===== config.mk =====
export PLATFORM = asap7
export DESIGN_NAME = mem_lsu
export DESIGN_NICKNAME = d
export VERILOG_FILES = /design/src/rtl/mem_lsu_pkg.sv /design/src/rtl/lsu_align.sv /design/src/rtl/mem_lsu.sv
export SDC_FILE = /design/constraint.sdc
export NUM_CORES = 1
export LEC_CHECK = 0
export ABC_AREA = 1
export ABC_CLOCK_PERIOD_IN_PS = 590
export BUFFER_PORTS_ARGS = -buffer_cell BUFx2_ASAP7_75t_R
export CORE_MARGIN = 1
export CORE_UTILIZATION = 40
export CORNER = BC
export CTS_BUF_LIST = BUFx4_ASAP7_75t_R
export DETAILED_ROUTE_END_ITERATION = 7
export GPL_TIMING_DRIVEN = 0
export PLACE_DENSITY = 0.76
export SYNTH_ARGS = -nofsm -noshare
export SYNTH_HDL_FRONTEND = slang
export SYNTH_SLANG_ARGS = --single-unit

===== constraint.sdc =====
# times in ps, capacitances in fF
create_clock -name clk -period 590 [get_ports clk]
set_clock_uncertainty 10 [all_clocks]
set_input_delay 118 -clock clk [delete_from_list [all_inputs] [get_ports clk]]
set_output_delay 118 -clock clk [all_outputs]
set_load 5 [all_outputs]

===== src/rtl/mem_lsu_pkg.sv =====
// Shared constants for the load/store unit: func3 codes, byte-enable
// bases and FSM state encoding.
`ifndef CORE_XLEN
`define CORE_XLEN 32
`endif

package mem_lsu_pkg;

   localparam int DATA_W = `CORE_XLEN;

   localparam logic [2:0] F3_B  = 3'b000;
   localparam logic [2:0] F3_H  = 3'b001;
   localparam logic [2:0] F3_W  = 3'b010;
   localparam logic [2:0] F3_BU = 3'b100;
   localparam logic [2:0] F3_HU = 3'b101;

   localparam logic [3:0] BE_BYTE = 4'b0001;
   localparam logic [3:0] BE_HALF = 4'b0011;
   localparam logic [3:0] BE_WORD = 4'b1111;

   typedef enum logic [1:0] {
      IDLE,
      REQ,
      WAIT_R,
      DONE
   } lsu_state_e;

endpackage


===== src/rtl/lsu_align.sv =====
// Combinational legality check, store lane steering and load
// extraction/extension.
module lsu_align
   import mem_lsu_pkg::*;
(
   input  logic              is_store,
   input  logic [2:0]        func3,
   input  logic [1:0]        off,
   input  logic [DATA_W-1:0] wdata,
   input  logic [2:0]        ld_func3,
   input  logic [1:0]        ld_off,
   input  logic [DATA_W-1:0] rdata,
   output logic              ok,
   output logic [3:0]        be,
   output logic [DATA_W-1:0] wdata_out,
   output logic [DATA_W-1:0] ld_ext
);

   logic        legal;
   logic        mis;
   logic [7:0]  b;
   logic [15:0] h;

   always_comb begin
      legal     = 1'b0;
      mis       = 1'b0;
      be        = BE_WORD;
      wdata_out = '0;
      case (func3)
         F3_B:  legal = 1'b1;
         F3_H:  begin legal = 1'b1; mis = off[0]; end
         F3_W:  begin legal = 1'b1; mis = |off;   end
         F3_BU: legal = ~is_store;
         F3_HU: begin legal = ~is_store; mis = off[0]; end
         default: legal = 1'b0;
      endcase
      if (is_store) begin
         case (func3)
            F3_B: begin
               be        = BE_BYTE << off;
               wdata_out = {4{wdata[7:0]}};
            end
            F3_H: begin
               be        = BE_HALF << off;
               wdata_out = {2{wdata[15:0]}};
            end
            default: wdata_out = wdata;
         endcase
      end
      ok = legal & ~mis;
   end

   assign b = rdata[{ld_off, 3'b000} +: 8];
   assign h = rdata[{ld_off[1], 4'b0000} +: 16];

   always_comb begin
      ld_ext = rdata;
      case (ld_func3)
         F3_B:    ld_ext = {{24{b[7]}}, b};
         F3_H:    ld_ext = {{16{h[15]}}, h};
         F3_BU:   ld_ext = {24'd0, b};
         F3_HU:   ld_ext = {16'd0, h};
         default: ld_ext = rdata;
      endcase
   end

endmodule


===== src/rtl/mem_lsu.sv =====
// Load/store unit: bus FSM, timeout counter and registered bus/load
// outputs; stalls the core until the access retires.
module mem_lsu #(
   parameter int DATA_W      = mem_lsu_pkg::DATA_W,
   parameter int TIMEOUT_CYC = 255
) (
   input  logic              clk,
   input  logic              rst_n,
   input  logic              mem_en,
   input  logic              is_store,
   input  logic [2:0]        func3,
   input  logic [DATA_W-1:0] addr_in,
   input  logic [DATA_W-1:0] wdata_in,
   output logic              lsu_stall,
   output logic [DATA_W-1:0] ld_data,
   output logic              ld_valid,
   output logic              lsu_err,
   output logic              dbus_req,
   output logic              dbus_we,
   output logic [DATA_W-1:0] dbus_addr,
   output logic [DATA_W-1:0] dbus_wdata,
   output logic [3:0]        dbus_be,
   input  logic              dbus_gnt,
   input  logic              dbus_rvalid,
   input  logic [DATA_W-1:0] dbus_rdata
);

   import mem_lsu_pkg::*;

   localparam int CW = $clog2(TIMEOUT_CYC + 1);

   lsu_state_e        state;
   logic [2:0]        r_func3;
   logic [1:0]        r_off;
   logic [CW-1:0]     cnt;
   logic [CW-1:0]     cnt_nxt;
   logic              tmo;
   logic              ok;
   logic [3:0]        be;
   logic [DATA_W-1:0] wd;
   logic [DATA_W-1:0] ext;

   lsu_align u_align (
      .is_store  (is_store),
      .func3     (func3),
      .off       (addr_in[1:0]),
      .wdata     (wdata_in),
      .ld_func3  (r_func3),
      .ld_off    (r_off),
      .rdata     (dbus_rdata),
      .ok        (ok),
      .be        (be),
      .wdata_out (wd),
      .ld_ext    (ext)
   );

   assign cnt_nxt = cnt + 1'b1;
   assign tmo     = (cnt_nxt == CW'(TIMEOUT_CYC));

   assign lsu_stall = (state == IDLE && mem_en && ok)
                    || state == REQ || state == WAIT_R;

   // A completing handshake wins over a timeout in the same cycle.
   always_ff @(posedge clk or negedge rst_n) begin
      if (!rst_n) begin
         state      <= IDLE;
         cnt        <= '0;
         r_func3    <= '0;
         r_off      <= '0;
         ld_data    <= '0;
         ld_valid   <= 1'b0;
         lsu_err    <= 1'b0;
         dbus_req   <= 1'b0;
         dbus_we    <= 1'b0;
         dbus_addr  <= '0;
         dbus_wdata <= '0;
         dbus_be    <= '0;
      end else begin
         ld_valid <= 1'b0;
         lsu_err  <= 1'b0;
         case (state)
            IDLE: begin
               cnt <= '0;
               if (mem_en && ok) begin
                  r_func3    <= func3;
                  r_off      <= addr_in[1:0];
                  dbus_we    <= is_store;
                  dbus_addr  <= {addr_in[DATA_W-1:2], 2'b00};
                  dbus_wdata <= wd;
                  dbus_be    <= be;
                  dbus_req   <= 1'b1;
                  state      <= REQ;
               end else if (mem_en) begin
                  lsu_err <= 1'b1;
               end
            end
            REQ: begin
               if (dbus_gnt) begin
                  dbus_req <= 1'b0;
                  cnt      <= dbus_we ? '0 : cnt_nxt;
                  state    <= dbus_we ? DONE : WAIT_R;
               end else if (tmo) begin
                  dbus_req <= 1'b0;
                  lsu_err  <= 1'b1;
                  cnt      <= '0;
                  state    <= IDLE;
               end else begin
                  cnt <= cnt_nxt;
               end
            end
            WAIT_R: begin
               if (dbus_rvalid) begin
                  ld_data  <= ext;
                  ld_valid <= 1'b1;
                  cnt      <= '0;
                  state    <= DONE;
               end else if (tmo) begin
                  lsu_err <= 1'b1;
                  cnt     <= '0;
                  state   <= IDLE;
               end else begin
                  cnt <= cnt_nxt;
               end
            end
            default: begin
               cnt   <= '0;
               state <= IDLE;
            end
         endcase
      end
   end

endmodule


===== asap7_excerpts/config.mk =====
# Some lines of asap7/config.mk
# The design's config.mk overrides what is set with ?=.
export DONT_USE_CELLS          = *x1p*_ASAP7* *xp*_ASAP7*
export DONT_USE_CELLS          += SDF* ICG*
export IO_PLACER_H             ?= M4
export IO_PLACER_V             ?= M5
export PLACE_DENSITY ?= 0.60
export MIN_ROUTING_LAYER       ?= M2
export MIN_CLK_ROUTING_LAYER   ?= M4
export MAX_ROUTING_LAYER       ?= M7

===== asap7_excerpts/tech.lef =====
# Some lines of asap7/lef/asap7_tech_1x_201209.lef
LAYER M1
  TYPE ROUTING ;
  DIRECTION VERTICAL ;
  PITCH 0.036 ;
  WIDTH 0.018 ;
END M1
LAYER M2
  TYPE ROUTING ;
  DIRECTION HORIZONTAL ;
  WIDTH 0.018 ;
  PITCH 0.045 0.036 ;
END M2
LAYER M3
  TYPE ROUTING ;
  DIRECTION VERTICAL ;
  PITCH 0.036 ;
  WIDTH 0.018 ;
END M3
LAYER M4
  TYPE ROUTING ;
  DIRECTION HORIZONTAL ;
  PITCH 0.048 ;
  WIDTH 0.024 ;
END M4
LAYER M5
  TYPE ROUTING ;
  DIRECTION VERTICAL ;
  PITCH 0.048 ;
  WIDTH 0.024 ;
END M5
LAYER M6
  TYPE ROUTING ;
  DIRECTION HORIZONTAL ;
  PITCH 0.064 ;
  WIDTH 0.032 ;
END M6
LAYER M7
  TYPE ROUTING ;
  DIRECTION VERTICAL ;
  PITCH 0.064 ;
  WIDTH 0.032 ;
  TYPE ROUTING ;
  DIRECTION VERTICAL ;
END M7
# Some lines of asap7/lef/asap7sc7p5t_28_R_1x_220121a.lef
SITE asap7sc7p5t
  CLASS CORE ;
  SIZE 0.054 BY 0.270 ;
END asap7sc7p5t

===== asap7_excerpts/setRC.tcl =====
# Some lines of asap7/setRC.tcl
# Resistance in kohm and capacitance in fF, per um of wire. Final timing uses extracted values instead.
set_layer_rc -layer M2 -resistance 4.62311E-02 -capacitance 1.84542E-01
set_layer_rc -layer M3 -resistance 3.63251E-02 -capacitance 1.53955E-01
set_layer_rc -layer M4 -resistance 2.03083E-02 -capacitance 1.89434E-01
set_layer_rc -layer M5 -resistance 1.93005E-02 -capacitance 1.71593E-01
set_layer_rc -layer M6 -resistance 1.18619E-02 -capacitance 1.76146E-01
set_layer_rc -layer M7 -resistance 1.25311E-02 -capacitance 1.47030E-01
set_wire_rc -signal -resistance 3.23151E-02 -capacitance 1.73323E-01
set_wire_rc -clock -resistance 5.13971E-02 -capacitance 1.44549E-01

===== asap7_excerpts/cells.lib =====
/* An excerpt, not the whole library; the values are those that the flow read. Cells: for some kinds
   of gate, the type with the most instances after synthesis of run 1. It also covers part of the
   worst setup path after synthesis of run 1. Delay tables are given for some arcs of that path.
   Units and nominal conditions, the same in each file, are given once. Other cells, attributes and
   tables are omitted. */
/* asap7/lib/NLDM/asap7sc7p5t_AO_RVT_FF_nldm_211120.lib.gz */
library (asap7sc7p5t_AO_RVT_FF_nldm_211120) {
  delay_model : table_lookup;
  capacitive_load_unit (1,ff);
  leakage_power_unit : "1pW";
  time_unit : "1ps";
  voltage_unit : "1V";
  input_threshold_pct_fall : 50;
  input_threshold_pct_rise : 50;
  nom_temperature : 0;
  nom_voltage : 0.77;
  output_threshold_pct_fall : 50;
  output_threshold_pct_rise : 50;
  slew_lower_threshold_pct_fall : 10;
  slew_lower_threshold_pct_rise : 10;
  slew_upper_threshold_pct_fall : 90;
  slew_upper_threshold_pct_rise : 90;
  operating_conditions (PVT_0P77V_0C) {
    process : 1;
    temperature : 0;
    voltage : 0.77;
  }
  lu_table_template (delay_template_7x7_x1) {
    variable_1 : input_net_transition;
    variable_2 : total_output_net_capacitance;
  }
  cell (AO21x1_ASAP7_75t_R) {
    area : 0.08748;
    pin (Y) {
      direction : output;
      function : "(A1 * A2) + (B)";
      timing () {
        related_pin : "A1";
        timing_sense : positive_unate;
        timing_type : combinational;
        cell_rise (delay_template_7x7_x1) {
          index_1 ("5, 10, 20, 40, 80, 160, 320");
          index_2 ("0.72, 1.44, 2.88, 5.76, 11.52, 23.04, 46.08");
          values ( \
            "12.3055, 14.5756, 18.6417, 26.3407, 41.4758, 71.6442, 131.91", \
            "13.1817, 15.4555, 19.5162, 27.1924, 42.3259, 72.4991, 132.773", \
            "14.6324, 16.9478, 21.0517, 28.7675, 43.9163, 74.0792, 134.357", \
            "16.6418, 18.9863, 23.1403, 30.9362, 46.1613, 76.3499, 136.627", \
            "19.4189, 21.8306, 26.0481, 33.8641, 49.1102, 79.3977, 139.703", \
            "22.4473, 25.0522, 29.416, 37.2563, 52.5083, 82.8766, 143.398", \
            "24.9463, 27.905, 32.6417, 40.7703, 56.2426, 86.6612, 147.136" \
          );
        }
      }
    }
    pin (A1) {
      direction : input;
      capacitance : 0.620008;
    }
    pin (A2) {
      direction : input;
      capacitance : 0.634173;
    }
    pin (B) {
      direction : input;
      capacitance : 0.634463;
    }
  }
  cell (AOI21x1_ASAP7_75t_R) {
    area : 0.11664;
    leakage_power () {
      value : 80.7926;
    }
    pin (Y) {
      direction : output;
      function : "(!A1 * !B) + (!A2 * !B)";
    }
    pin (A1) {
      direction : input;
      capacitance : 1.23979;
    }
    pin (A2) {
      direction : input;
      capacitance : 1.08977;
    }
    pin (B) {
      direction : input;
      capacitance : 1.24162;
    }
  }
}
/* asap7/lib/NLDM/asap7sc7p5t_INVBUF_RVT_FF_nldm_220122.lib.gz */
library (asap7sc7p5t_INVBUF_RVT_FF_nldm_211120) {
  lu_table_template (delay_template_7x7_x1) {
    variable_1 : input_net_transition;
    variable_2 : total_output_net_capacitance;
  }
  cell (BUFx3_ASAP7_75t_R) {
    area : 0.08748;
    pin (Y) {
      direction : output;
      function : "A";
      timing () {
        related_pin : "A";
        timing_sense : positive_unate;
        timing_type : combinational;
        cell_fall (delay_template_7x7_x1) {
          index_1 ("5, 10, 20, 40, 80, 160, 320");
          index_2 ("1.44, 2.88, 5.76, 11.52, 23.04, 46.08, 92.16");
          values ( \
            "12.1753, 13.7857, 16.5021, 21.2998, 30.376, 48.2728, 83.9723", \
            "13.7892, 15.4008, 18.1104, 22.91, 31.9999, 49.9048, 85.5989", \
            "16.8735, 18.4813, 21.196, 26.0084, 35.091, 52.977, 88.6855", \
            "21.4569, 23.1935, 26.0286, 30.9357, 40.0614, 57.9568, 93.6266", \
            "27.9178, 29.7985, 32.795, 37.8172, 47.0131, 64.9496, 100.498", \
            "36.7644, 38.8452, 42.1467, 47.4446, 56.6964, 74.5096, 110.114", \
            "49.6091, 51.953, 55.6697, 61.3955, 71.0156, 88.8578, 124.479" \
          );
        }
      }
    }
    pin (A) {
      direction : input;
      capacitance : 0.693513;
    }
  }
  cell (INVx1_ASAP7_75t_R) {
    area : 0.04374;
    leakage_power () {
      value : 32.6162;
    }
    pin (Y) {
      direction : output;
      function : "!A";
      timing () {
        related_pin : "A";
        timing_sense : negative_unate;
        timing_type : combinational;
        cell_fall (delay_template_7x7_x1) {
          index_1 ("5, 10, 20, 40, 80, 160, 320");
          index_2 ("0.72, 1.44, 2.88, 5.76, 11.52, 23.04, 46.08");
          values ( \
            "4.69356, 6.37879, 9.72935, 16.3992, 29.7051, 56.2699, 109.458", \
            "5.91043, 7.93671, 11.3697, 17.9746, 31.2557, 57.8164, 110.967", \
            "7.4414, 10.1602, 14.3589, 21.2492, 34.4354, 61.0358, 114.182", \
            "9.35102, 13.0167, 18.6943, 27.2499, 40.9069, 67.4718, 120.526", \
            "11.6061, 16.525, 24.021, 35.6269, 53.035, 80.1167, 133.667", \
            "14.0438, 20.6049, 30.6629, 45.8437, 69.4384, 104.651, 159.314", \
            "15.9662, 24.7547, 38.2493, 58.9832, 90.5531, 137.12, 207.424" \
          );
        }
      }
    }
    pin (A) {
      direction : input;
      capacitance : 0.683716;
    }
  }
}
/* asap7/lib/NLDM/asap7sc7p5t_SIMPLE_RVT_FF_nldm_211120.lib.gz */
library (asap7sc7p5t_SIMPLE_RVT_FF_nldm_250407) {
  cell (NOR2x1_ASAP7_75t_R) {
    area : 0.08748;
    cell_leakage_power : 45.8729;
    leakage_power () {
      value : 45.8729;
    }
    pin (Y) {
      direction : output;
      function : "(!A * !B)";
    }
    pin (A) {
      direction : input;
      capacitance : 1.08944;
    }
    pin (B) {
      direction : input;
      capacitance : 1.10419;
    }
  }
}
/* asap7/lib/NLDM/asap7sc7p5t_SEQ_RVT_FF_nldm_220123.lib */
library (asap7sc7p5t_SEQ_RVT_FF_nldm_220123) {
  cell (DFFASRHQNx1_ASAP7_75t_R) {
    area : 0.37908;
    leakage_power () {
      value : 190.671;
    }
    pin (QN) {
      direction : output;
      function : "IQN";
    }
    pin (CLK) {
      direction : input;
      capacitance : 0.503152;
    }
    pin (D) {
      direction : input;
      capacitance : 0.623429;
    }
    pin (RESETN) {
      direction : input;
      capacitance : 0.802909;
    }
    pin (SETN) {
      direction : input;
      capacitance : 1.16446;
    }
    ff (IQN,IQNN) {
      clear : "!SETN";
      clocked_on : "CLK";
      next_state : "!D";
      preset : "!RESETN";
    }
  }
}

# == After elaboration in Yosys (flattened, before gate mapping) ==
# Cells that the tools add are included.
# word_totals
output_inout_bits,105
regBits,117
wordCells,78
# op_classes
n_shift,4
addsub,1
eq_ne,12
reduce_logical,16
mux,30
n_bitwise,3
# ops
operator,count
case mux 32 bit (4 select lines),1
case mux 32 bit (2 select lines),1
two-way mux 32 bit,1
two-way mux 8 bit,4
indexed part select 32 x 6 -> 16 bit,1
indexed part select 32 x 6 -> 8 bit,1
case mux 8 bit (2 select lines),1
"== test 3 bit, second input constant",4
two-way mux 1 bit,11
"adder 8 x 1 -> 8 bit, second input constant",1
"== test 8 bit, second input constant",1
two-way mux 2 bit,4
case mux 4 bit (2 select lines),1
"== test 3 x 1 -> 1 bit, second input constant",2
zero test 3 bit,2
case mux 1 bit (2 select lines),3
case mux 2 bit (3 select lines),1
OR reduction 2 bit,3
two-way mux 4 bit,1
AND reduction 2 bit,2
"<< shifter 1 x 2 -> 4 bit, first input constant",1
"<< shifter 2 x 2 -> 4 bit, first input constant",1
"== test 3 x 2 -> 1 bit, second input constant",1
logical AND 1 bit,3
other kinds (12),14

# == Longest topological paths before layout ==
# Gate-level depths: netlist of run 1.
# logic_depth
ltp_word,8
ltp_mapped,9
ltp_nobuf,9

# == Modules after synthesis ==
# Synthesis of run 1 repeated with hierarchy kept, for this count alone.
# hier_totals
hier_cells,792
area_unflattened_um2,102.162
# modules_own_cells
module,n_inst,cells_each,seq_area_each_um2,area_each_um2
mem_lsu,1,531,44.352,76.807
lsu_align,1,261,0.000,25.355

# == Worst setup path before layout of run 1 ==
# Ideal clock, no wire load.
# synth_timing
path_type,in2out
start,input port func3[0]
end,output port lsu_stall
required_time_ps,462.0
path_slack_ps,241.5
t_arrival_ps,220.5
stages,6
path_cell_list,BUFx3 OR4x1 AOI21x1 INVx1 NAND2x1 AO21x1
# synth_between
elab_chain_cells,8
# synth_lines
item,line,rtl
"start, declared",mem_lsu.sv:11,"input logic [2:0] func3,"
== test 3 bit / == test 3 x 1 -> 1 bit (equally long branches),lsu_align.sv:29,case (func3)
OR reduction 2 bit (no source line),--,
case mux 1 bit (2 select lines),lsu_align.sv:29,
NOT 1 bit,lsu_align.sv:50,ok = legal & ~mis;
AND 1 bit (*),lsu_align.sv:50,
logical AND 1 bit (*),mem_lsu.sv:60,assign lsu_stall = (state == IDLE && mem_en && ok)
logical OR 1 bit (*) (2 in series),mem_lsu.sv:61,|| state == REQ || state == WAIT_R;
"end, declared",mem_lsu.sv:14,"output logic lsu_stall,"
# Every way passes the cells marked *; elsewhere a longest branch is shown, timed or not.

# == Worst setup path in the final report of run 1 ==
# layout_timing
start,input port addr_in[0]
end,output port lsu_stall
# layout_between
elab_chain_cells,7
# layout_lines
item,line,rtl
"start, declared",mem_lsu.sv:12,"input logic [DATA_W-1:0] addr_in,"
OR reduction 2 bit,lsu_align.sv:32,F3_W: begin legal = 1'b1; mis = |off; end
case mux 1 bit (2 select lines) (*),lsu_align.sv:29,
NOT 1 bit (*),lsu_align.sv:50,
AND 1 bit (*),lsu_align.sv:50,
logical AND 1 bit (*),mem_lsu.sv:60,
logical OR 1 bit (*) (2 in series),mem_lsu.sv:61,
# Marked as above.

# == Use of the excerpt's cells after synthesis of run 1 ==
# synth_cell_usage
lib_cell,count,area_um2
INVx1,138,6.036
DFFASRHQNx1,117,44.352
AOI21x1,114,13.297
NOR2x1,76,6.648
AO21x1,39,3.412
BUFx3,8,0.700
other types (25),236,23.955
all cells,728,98.400

# == Cell delays on the worst setup path before layout of run 1 ==
# Ideal clock, no wire load.
# synth_launch
path_type,in2out
input_arrival_ps,118.0
# synth_path_arcs
lib_cell,arc,edge_in_out,input_transition_ps,fanout,output_load_fF,arc_delay_ps,out_arrival_ps
BUFx3,A->Y,fall->fall,0.0,7,4.77,14.0,132.0
OR4x1,B->Y,fall->fall,11.2,1,1.24,27.0,159.0
AOI21x1,A1->Y,fall->rise,12.7,3,2.34,13.0,172.0
INVx1,A->Y,rise->fall,20.0,1,1.08,8.8,180.8
NAND2x1,B->Y,fall->rise,10.4,3,2.48,12.9,193.7
AO21x1,A1->Y,rise->rise,20.3,1,5.00,26.8,220.5
# synth_path_end
t_arrival_ps,220.5
required_time_ps,462.0
path_slack_ps,241.5

==> impl_metrics.tcl, run 1 <==
set metrics [dict create \
    maxCapViolCount 0 \
    area_delta_synth_final_pct 27.58 \
    cts_buffers 17 \
    synthTopCellsByArea "DFFASRHQNx1 45%, AOI21x1 14%, NOR2x1 6.8%" \
    critical_path.startpoint_type "input port" \
    outcome "completed" \
    ant_nets 0 \
    final_common_cell "BUFx2" \
    drt_pass1_iterations 4 \
    h-tree-depth 4 \
    clkSinkCount 117 \
    required_ps 462 \
    maxSlewHeadroom 0.5712 \
    p_switching_mw 0.7821 \
    ios 210 \
    start_util 0.4097 \
    hold_violations 0 \
    layout-drive-gt1-share 0.3373 \
    ctsResizeCount 0 \
    design.core.area_um2 240.2 \
    clock_latency_ps 55 \
    end_kind "output port" \
    max_freq_mhz 2721 \
    n_fill_cell 1321 \
    syn-mean-instance-area_um2 0.1352 \
    ys_seq_area_frac 0.4507 \
    pwr-share-comb 0.520 \
    synth.distinct_cells 31 \
    hold_slack_ps 28.01 \
    grt_usage 0.09096 \
    dp_cells 1167 \
    cts_tree "done" \
    num_rows 57 \
    cts_hold_buf 0 \
    power_mw 1.663 \
    p_int_mw 0.8808 \
    synthCells 728 \
    wl_per_cell_um 1.931 \
    switching_share 0.4703 \
    clkTransAtPathRegs_ps 18 \
    min_path_type "flip-flop to flip-flop" \
    drt_iter0_markers 131 \
    synth_area_um2 98.40 \
    synth_top_area_cell "DFFASRHQNx1" \
    wirelength_um 2315 \
    dieHeight_um 17.68 \
    leakagePower_nw 60.13 \
    synth_top_area_frac 0.4507 \
    nets 1177 \
    mostFrequentLayoutCells "229 x BUFx2, 138 x INVx1, 117 x DFFASRHQNx1, 117 x TIEHIx1, 114 x AOI21x1" \
    grt_pass1_wl_um 3694 \
    grt_pass1_vias 7135 \
    p_clk_frac 0.131 \
    grt_start_max_net_pins 51 \
    hpwl_um 1874 \
    rsz0062_at_grt "false" \
    period_minus_slack_ps 367.5 \
    dieArea_um2 312.7 \
    fin_setup_tns_ps 0 \
    timing.setup.critical_path_class "input port to output port" \
    path_max_fanout 5 \
    power_density_mw_per_mm2 13250 \
    postCtsSetupBuffers 0 \
    setup_viol 0 \
    grt_overflow 0 \
    synth-seq-cells 117 \
    final_util 0.5227 \
    gp_congestion 0.5807 \
    drc 0 \
    peakVddDrop_uv 4470 \
    die_w_um 17.68 \
    pwr-share-seq 0.348 \
    numPortBuffers 206 \
    root_buffer "BUFx4" \
    synth_warnings 1 \
    arrival_ps 240 \
    via_per_inst 6.285 \
    report.final.slew_viol_count 0 \
    antenna_cells 0 \
    instances_no_fill 1199 \
    vias 7536 \
    fin_crit_sh 0.6230 \
    cts_buffer_depth 2 \
    worstMarginPinSlew_ps 137.2 \
]
==> cells by family after synthesis <==
group,Yosys count,synth area share
AOI/OAI and AO/OA,239,0.2719
and+or+nand+nor,187,0.1738
buffers and inverters,179,0.09616
DFF,117,0.4507
xor gates and xnor gates,4,0.006519
other,2,0.0008890
==> power groups by stage <==
stage / combinational [mW] / sequential [mW] / clock, mW
floorplan: 0.650 / 0.577 / 0
detailed placement: 0.870 / 0.589 / 0
CTS: 0.872 / 0.580 / 0.221
global route: 0.903 / 0.588 / 0.230
global placement: 0.862 / 0.588 / 0
finish: 0.866 / 0.579 / 0.218
==> Yosys cell counts <==
library cell and count:
NOR2x2 4, DFFASRHQNx1 117, XNOR2x2 2, XOR2x2 2, TIELOx1 1, OA211x2 15, AOI211x1 1, TIEHIx1 1
NOR2x1 76, OR2x2 7, OAI22x1 1, AO221x1 1, INVx2 2, OR4x1 1, BUFx3 8, AND2x2 27
BUFx6f 2, AOI21x1 114, NAND2x2 6, OA21x2 22, NAND2x1 49, INVx1 138, BUFx2 24, BUFx4f 4
NAND3x1 2, OAI21x1 38, AO21x1 39, AOI22x1 7, INVx5 1, AO22x1 1, AND3x1 15
==> final timing paths <==
kind,startpoint,cells past startpoint,slack (ps),endpoint
worst max-delay path,addr_in[0],7,222,lsu_stall
worst min-delay path,dbus_wdata[4]$_DFFE_PN0P_,1,28,dbus_wdata[4]$_DFFE_PN0P_
worst max register to register,cnt[1]$_DFF_PN0_,8,367,cnt[5]$_DFF_PN0_
worst min register to register,dbus_wdata[4]$_DFFE_PN0P_,1,28,dbus_wdata[4]$_DFFE_PN0P_
max in group asynchronous,rst_n,3,398,ld_data[23]$_DFFE_PN0P_
min in group asynchronous,rst_n,1,65,dbus_wdata[12]$_DFFE_PN0P_
==> routing by layer <==
metal  up-vias  GRT usage  wire length (µm)
M1        2868          -                 -
M2        4024     0.2118               864
M3         530     0.1702              1070
M4         114    0.03814               279
M5           0    0.02887               100
M6           0          0                 0
M7           -          0                 0
==> flip-flops by register name, summed over array words and instances (netlist names) <==
register    count
dbus_we         1
dbus_wdata     32
lsu_err         1
state           2
r_func3         3
dbus_req        1
ld_valid        1
dbus_be         4
r_off           2
dbus_addr      30
ld_data        32
cnt             8
==> stage by stage <==
| stage | worst slack (ps) | cell area (µm²) |
|---|---|---|
| after floorplan | 241.5 | 103.5 |
| after global placement | 221.3 | 121.9 |
| after detailed placement | 221.4 | 122.5 |
| after CTS | 221.3 | 125.5 |
| after global routing | 215.9 | 125.5 |
| final | 222.5 | 125.5 |
==> critical path: stages <==
cell and delay, ps:
BUFx2 16, OR4x1 29, AOI21x1 14, INVx1 9, NAND2x1 15, AO21x1 16
BUFx2 19
==> layout make-up <==
type | count | area (µm²) | share of cell area
Timing Repair Buffer | 208 | 15.67 | 0.1249
Sequential cell | 117 | 44.35 | 0.3533
Buffer | 38 | 3.208 | 0.02555
Clock inverter | 15 | 1.283 | 0.01022
Tie cell | 119 | 5.205 | 0.04146
Clock buffer | 17 | 1.735 | 0.01382
Inverter | 141 | 6.255 | 0.04983
Multi-Input combinational cell | 430 | 44.50 | 0.3545
Tap cell | 114 | 3.324 | 0.02648
Power figures use the tool's default switching activity.
==> run 2: changes to the inputs <==
--- a/config.mk
+++ b/config.mk
@@ -6,7 +6,7 @@
 export NUM_CORES = 1
 export LEC_CHECK = 0
 export ABC_AREA = 1
-export ABC_CLOCK_PERIOD_IN_PS = 590
+export ABC_CLOCK_PERIOD_IN_PS = 330
 export BUFFER_PORTS_ARGS = -buffer_cell BUFx2_ASAP7_75t_R
 export CORE_MARGIN = 1
 export CORE_UTILIZATION = 40
@@ -14,7 +14,7 @@
 export CTS_BUF_LIST = BUFx4_ASAP7_75t_R
 export DETAILED_ROUTE_END_ITERATION = 7
 export GPL_TIMING_DRIVEN = 0
-export PLACE_DENSITY = 0.76
+export PLACE_DENSITY = 0.78
 export SYNTH_ARGS = -nofsm -noshare
 export SYNTH_HDL_FRONTEND = slang
 export SYNTH_SLANG_ARGS = --single-unit
==> constraint.sdc (replaced) <==
# times in ps, capacitances in fF
create_clock -name clk -period 330 [get_ports clk]
set_clock_uncertainty 10 [all_clocks]
set_input_delay 66 -clock clk [delete_from_list [all_inputs] [get_ports clk]]
set_output_delay 66 -clock clk [all_outputs]
set_load 5 [all_outputs]
==> run 2 against run 1 <==
Utilization stayed put. Sequential share of layout area stayed put. Global-route usage is 0.27 points lower. Count of clock-buffer cells in the layout stayed put. Hold slack worse by 25 ps. Sequential power is 80% higher. Clock power is 79% higher. Die area stayed put. Via count is 1.6% lower. Highest routed layer unchanged.
==> impl_metrics.tcl, run 2 (synthesis results as in run 1) <==
set metrics [dict create \
    drt-m2-wl_um 819 \
    period_minus_slack_ps 263.2 \
    drt_pass1_iterations 4 \
    reg.largest.list "dbus_wdata x32, ld_data x32, dbus_addr x30" \
    power_density_mw_per_mm2 23670 \
    clkSinkCount 117 \
    dieHeight_um 17.68 \
    leakagePower_nw 60.13 \
    final_util 0.5227 \
    mostFrequentLayoutCells "229 x BUFx2, 138 x INVx1, 117 x DFFASRHQNx1, 117 x TIEHIx1, 114 x AOI21x1" \
    r2r_cells 8 \
    via_per_inst 6.188 \
    end_kind "output port" \
    stdcell_area_um2 125.5 \
    numPortBuffers 206 \
    layout-drive-gt1-share 0.3373 \
    h-tree-depth 4 \
    required_ps 254 \
    hold_violations 0 \
    clkTransAtPathRegs_ps 19 \
    wirelength_um 2277 \
    root_buffer "BUFx4" \
    wl_per_cell_um 1.899 \
    r2r_slack_ps 108 \
    hpwl_um 1851 \
    design.core.area_um2 240.2 \
    ant_nets 0 \
    grt_start_max_net_pins 57 \
    die_w_um 17.68 \
    report.final.slew_viol_count 0 \
    power_mw 2.972 \
    ios 210 \
    grt_overflow 0 \
    setup_viol 0 \
    area_delta_synth_final_pct 27.58 \
    r2r_start "cnt[1]$_DFF_PN0_" \
    grt_usage 0.08829 \
    path_max_fanout 5 \
    peakVddDrop_uv 7700 \
    vias 7419 \
    n_fill_cell 1308 \
    dr_wl_m4_um 302 \
    cts_tree "done" \
    drt_iter0_markers 159 \
    maxCapViolCount 0 \
    grt_util_m2 0.1990 \
    gp_congestion 0.5799 \
    route.m3.wl_um 1049 \
    nets 1177 \
    num_rows 57 \
    start_util 0.4097 \
    use_m3 0.1671 \
    worstMarginPinSlew_ps 77.71 \
    grt_pass1_vias 7001 \
    max_freq_mhz 3799 \
    timing.setup.critical_path_class "input port to output port" \
    r2r-end "cnt[4]$_DFF_PN0_" \
    arrival_ps 187 \
    use_m4 0.03851 \
    postCtsSetupBuffers 0 \
    rsz0062_at_grt "false" \
    grt_pass1_wl_um 3577 \
    min_path_type "input port to async pin" \
    cts_buffers 17 \
    place_area_um2 122.5 \
    clock_latency_ps 54 \
    hold_slack_ps 3.365 \
    critical_path.startpoint_type "input port" \
    fin_crit_sh 0.7976 \
    fin_setup_tns_ps 0 \
    antenna_cells 0 \
    outcome "completed" \
    ctsResizeCount 0 \
    cts_hold_buf 0 \
    cts_buffer_depth 2 \
    maxSlewHeadroom 0.7572 \
    final_common_cell "BUFx2" \
    busiest_layer "M2" \
    drc 0 \
    dieArea_um2 312.7 \
]
[run 2: changes by cell type in the layout (fill, tap and decap cells not counted)]
| cell | delta |
|---|---|
| INVx3 | -1 |
| INVx5 | -1 |
| INVx4 | +2 |
[run 2: power breakdown]
| group | internal [mW] | switching (mW) |
|---|---|---|
| logic | 0.560 | 0.987 |
| registers | 0.865 | 0.171 |
| clock network | 0.149 | 0.240 |
| total | 1.57 | 1.40 |
[run 2: area by class of cell]
class | instances | area [µm²] | share of cell area
plain buffers | 38 | 3.208 | 0.02555
clock buffers | 17 | 1.735 | 0.01382
clock inverters | 15 | 1.283 | 0.01022
inverters | 141 | 6.255 | 0.04983
multi-input cells | 430 | 44.50 | 0.3545
flip-flops and latches | 117 | 44.35 | 0.3533
well taps | 114 | 3.324 | 0.02648
tie cells | 119 | 5.205 | 0.04146
repair buffers | 208 | 15.67 | 0.1249
[run 2: routing by layer]
layer | vias up | share of wire
M3 | 518 | 0.46
M7 | - | 0
M5 | 0 | 0.047
M6 | 0 | 0
M4 | 123 | 0.13
M1 | 2868 | -
M2 | 3910 | 0.36
[run 2: stage by stage]
stage	setup WS, ps	instances
3_5_place_dp	65.85	1167
3_3_place_gp	66.12	1165
6_report	66.79	1199
4_1_cts	65.88	1199
5_1_grt	60.95	1199
2_1_floorplan	85.53	845
[run 2: worst max-delay path by stage]
stage	start	endpoint
2_1_floorplan	func3[0]	lsu_stall
6_report	addr_in[0]	lsu_stall
4_1_cts	state[0]$_DFFE_PN0P_	lsu_stall
3_3_place_gp	addr_in[0]	lsu_stall
5_1_grt	state[0]$_DFFE_PN0P_	lsu_stall
3_5_place_dp	addr_in[0]	lsu_stall
[run 2: worst max-delay path: stages]
cell	delay, ps
BUFx2	17
OR4x1	30
AOI21x1	14
INVx1	9
NAND2x1	14
AO21x1	15
BUFx2	19
==> run 3: changes to the inputs <==
--- a/config.mk
+++ b/config.mk
@@ -5,8 +5,8 @@
 export SDC_FILE = /design/constraint.sdc
 export NUM_CORES = 1
 export LEC_CHECK = 0
-export ABC_AREA = 1
-export ABC_CLOCK_PERIOD_IN_PS = 330
+export ABC_AREA = 0
+export ABC_CLOCK_PERIOD_IN_PS = 248
 export BUFFER_PORTS_ARGS = -buffer_cell BUFx2_ASAP7_75t_R
 export CORE_MARGIN = 1
 export CORE_UTILIZATION = 40
@@ -14,7 +14,7 @@
 export CTS_BUF_LIST = BUFx4_ASAP7_75t_R
 export DETAILED_ROUTE_END_ITERATION = 7
 export GPL_TIMING_DRIVEN = 0
-export PLACE_DENSITY = 0.78
+export PLACE_DENSITY = 0.76
 export SYNTH_ARGS = -nofsm -noshare
 export SYNTH_HDL_FRONTEND = slang
 export SYNTH_SLANG_ARGS = --single-unit
==> constraint.sdc (replaced) <==
# times in ps, capacitances in fF
create_clock -name clk -period 248 [get_ports clk]
set_clock_uncertainty 10 [all_clocks]
set_input_delay 49.6 -clock clk [delete_from_list [all_inputs] [get_ports clk]]
set_output_delay 49.6 -clock clk [all_outputs]
set_load 5 [all_outputs]
==> run 3 against run 2 <==
The run now ends with negative hold slack unresolved. Cell area decreased by 1.4%. Cell count down 0.58%. Count of clock-buffer cells in the layout grew 1. Combinational power increased by 49%. Non-clock buffer count up 47. Synthesized cell count shrank 6.7%. Clock power increased by 34%. Critical path type unchanged. Critical endpoint unchanged.
==> impl_metrics.tcl, run 3 <==
set metrics [dict create \
    max_freq_mhz 4100 \
    end_kind "output port" \
    regArea_um2 44.35 \
    wirelength_um 2393 \
    synthTopCellsByArea "DFFASRHQNx1 48%, AO21x1 7.5%, INVx1 6.2%" \
    die_w_um 17.26 \
    timing.setup.critical_path_class "input port to output port" \
    grt_pass1_vias 7330 \
    clkTransAtPathRegs_ps 19 \
    maxSlewHeadroom 0.5350 \
    setup_viol 0 \
    r2r_slack_ps 17 \
    period_minus_slack_ps 243.9 \
    layout-drive-gt1-share 0.4361 \
    area_delta_synth_final_pct 32.82 \
    grt_start_max_net_pins 43 \
    min_path_type "input port to async pin" \
    pwr-share-seq 0.323 \
    arrival_ps 184 \
    cts_tree "done" \
    switching_share 0.4386 \
    yosysMostFrequentCell "INVx1" \
    cts_buffers 17 \
    required_ps 188 \
    r2r_cells 9 \
    peakVddDrop_uv 10950 \
    fin_setup_tns_ps 0 \
    reg.largest.list "dbus_wdata x32, ld_data x32, dbus_addr x30" \
    via_per_inst 6.492 \
    leakagePower_nw 60.99 \
    n_fill_cell 1214 \
    mostFrequentLayoutCells "274 x BUFx2, 131 x INVx1, 117 x DFFASRHQNx1, 117 x TIEHIx1, 80 x AO21x1" \
    fin_crit_sh 0.9835 \
    grt_pass1_wl_um 3746 \
    worstMarginPinSlew_ps 148.8 \
    h-tree-depth 4 \
    dr_wl_m4_um 275 \
    clock_latency_ps 55 \
    nets 1172 \
    report.final.slew_viol_count 0 \
    synth_top_flop_cell "DFFASRHQNx1" \
    r2r_start "state[1]$_DFFE_PN0P_" \
    slowest_stage "OR5x1" \
    multi_input_area_um2 39.06 \
    hold_slack_ps -2.311 \
    final_common_cell "BUFx2" \
    ys_seq_area_frac 0.4761 \
    numPortBuffers 206 \
    grt_overflow 0 \
    cp_num_buf_inv 3 \
    hold_violations 2 \
    drt-m2-wl_um 814 \
    crit_family "simple AND/OR/NAND/NOR gates" \
    synth_top_area_cell "DFFASRHQNx1" \
    drt_pass1_iterations 4 \
    cp_cell_sequence "BUFx2 > BUFx6f > OR5x1 > AND2x2 > NAND2x1 > OA21x2 > BUFx2" \
    vias 7738 \
    dieArea_um2 297.9 \
    violations "negative hold slack" \
    antenna_cells 0 \
    start_util 0.4046 \
    critical_path.startpoint_type "input port" \
    hpwl_um 1881 \
    grt_usage 0.09760 \
    synthTopCellsByCount "131 x INVx1, 117 x DFFASRHQNx1, 80 x AO21x1" \
    synthCells 679 \
    grt_util_m2 0.2095 \
    synth_top_area_frac 0.4761 \
    cp_common_cell "BUFx2" \
    r2r-end "ld_data[22]$_DFFE_PN0P_" \
    synth_area_um2 93.15 \
    num_rows 56 \
    root_buffer "BUFx4" \
    design.core.area_um2 230.2 \
    synth.distinct_cells 34 \
    maxCapViolCount 0 \
    dp_cells 1116 \
    drt_iter0_markers 151 \
    p_switching_mw 1.838 \
    p_clk_frac 0.125 \
    synth_warnings 1 \
    p_int_mw 2.353 \
    outcome "finished, violations left" \
    dieHeight_um 17.26 \
    wl_per_cell_um 2.008 \
    ys_async_sr_fraction 1.000 \
    cts_buffer_depth 2 \
    busiest_layer "M2" \
    syn-mean-instance-area_um2 0.1372 \
    rsz0062_at_grt "false" \
    use_m4 0.03724 \
    clkSinkCount 117 \
    ant_nets 0 \
    ctsResizeCount 0 \
    synth-seq-cells 117 \
    max_stage_delay_ps 36 \
    gp_congestion 0.5858 \
    power_density_mw_per_mm2 33870 \
    use_m3 0.1972 \
    ios 210 \
    instances_no_fill 1192 \
    drc 0 \
    pwr-share-comb 0.552 \
    route.m3.wl_um 1158 \
    path_max_fanout 10 \
]
## run 3: changes by cell type after synthesis, sizes merged, moves of 5 or more
| cell | delta |
|---|---|
| AND2 | +31 |
| AND3 | +22 |
| AND4 | +9 |
| AO21 | +69 |
| AO32 | +5 |
| AOI21 | -108 |
| AOI22 | +12 |
| AOI221 | +16 |
| INV | -7 |
| NAND2 | -16 |
| NOR2 | -68 |
| OAI21 | -32 |
| OR2 | +7 |
| OR3 | +7 |
## run 3: logic make-up (layout without fill, tap and decap cells)
logic type,after synthesis,count (layout),share of synthesized area
AO/OA/AOI/OAI,203,203,0.2439
AND/OR/NAND/NOR,180,180,0.1720
buffers and inverters,175,459,0.1036
flip-flops,117,117,0.4761
other,2,119,0.0009391
XOR/XNOR,2,2,0.003443
## run 3: cell type report
class,instances,share of cell area
Timing Repair Buffer,252,0.1528
Inverter,134,0.04773
Multi-Input combinational cell,385,0.3157
Tie cell,119,0.04207
Buffer,41,0.03029
Tap cell,112,0.02640
Clock inverter,14,0.01167
Clock buffer,18,0.01485
Sequential cell,117,0.3585
## run 3: stage by stage
step                cell area (µm²)    util  worst slack [ps]  total power, mW
floorplan                     98.27       -             36.31            3.079
global placement              116.6  0.5062             4.739            3.647
detailed placement            117.2  0.5091             3.886            3.668
CTS                           123.6  0.5366             3.707            4.198
global route                  123.7  0.5374            0.4853            4.324
finish                        123.7  0.5374             4.090            4.190
## run 3: per-layer routing
metal,up-vias,share of wire
M6,2,0
M3,580,0.48
M7,-,0
M2,4110,0.34
M1,2885,-
M5,2,0.060
M4,159,0.11
## run 3: power by group through the flow
| stage | clock network (mW) | logic [mW] | registers [mW] |
|---|---|---|---|
| floorplan | 0 | 1.73 | 1.35 |
| global placement | 0 | 2.27 | 1.38 |
| detailed placement | 0 | 2.29 | 1.38 |
| CTS | 0.528 | 2.31 | 1.36 |
| global route | 0.552 | 2.40 | 1.37 |
| finish | 0.522 | 2.31 | 1.35 |
## run 3: worst max-delay path by stage
stage              from        end  slack (ps)  cells after the start
4_1_cts        func3[0]  lsu_stall           4                      7
2_1_floorplan  is_store  lsu_stall          36                      6
3_5_place_dp   func3[0]  lsu_stall           4                      7
5_1_grt        func3[0]  lsu_stall         0.5                      7
3_3_place_gp   func3[0]  lsu_stall           5                      7
6_report       func3[0]  lsu_stall           4                      7
## run 3: worst register-to-register path, stage by stage, from the launching register on
cell and delay (ps):
DFFASRHQNx1 49, BUFx3 17, INVx2 5, AND2x2 19, NAND2x2 19, INVx2 19, OA211x2 33, BUFx6f 17
BUFx12f 16, AOI221x1 14
## run 3: timing repair
item,in CTS,in global routing
hold endpoints to repair,50,0
hold buffers,42,0
setup buffers,0,2
setup endpoints to repair,0,1
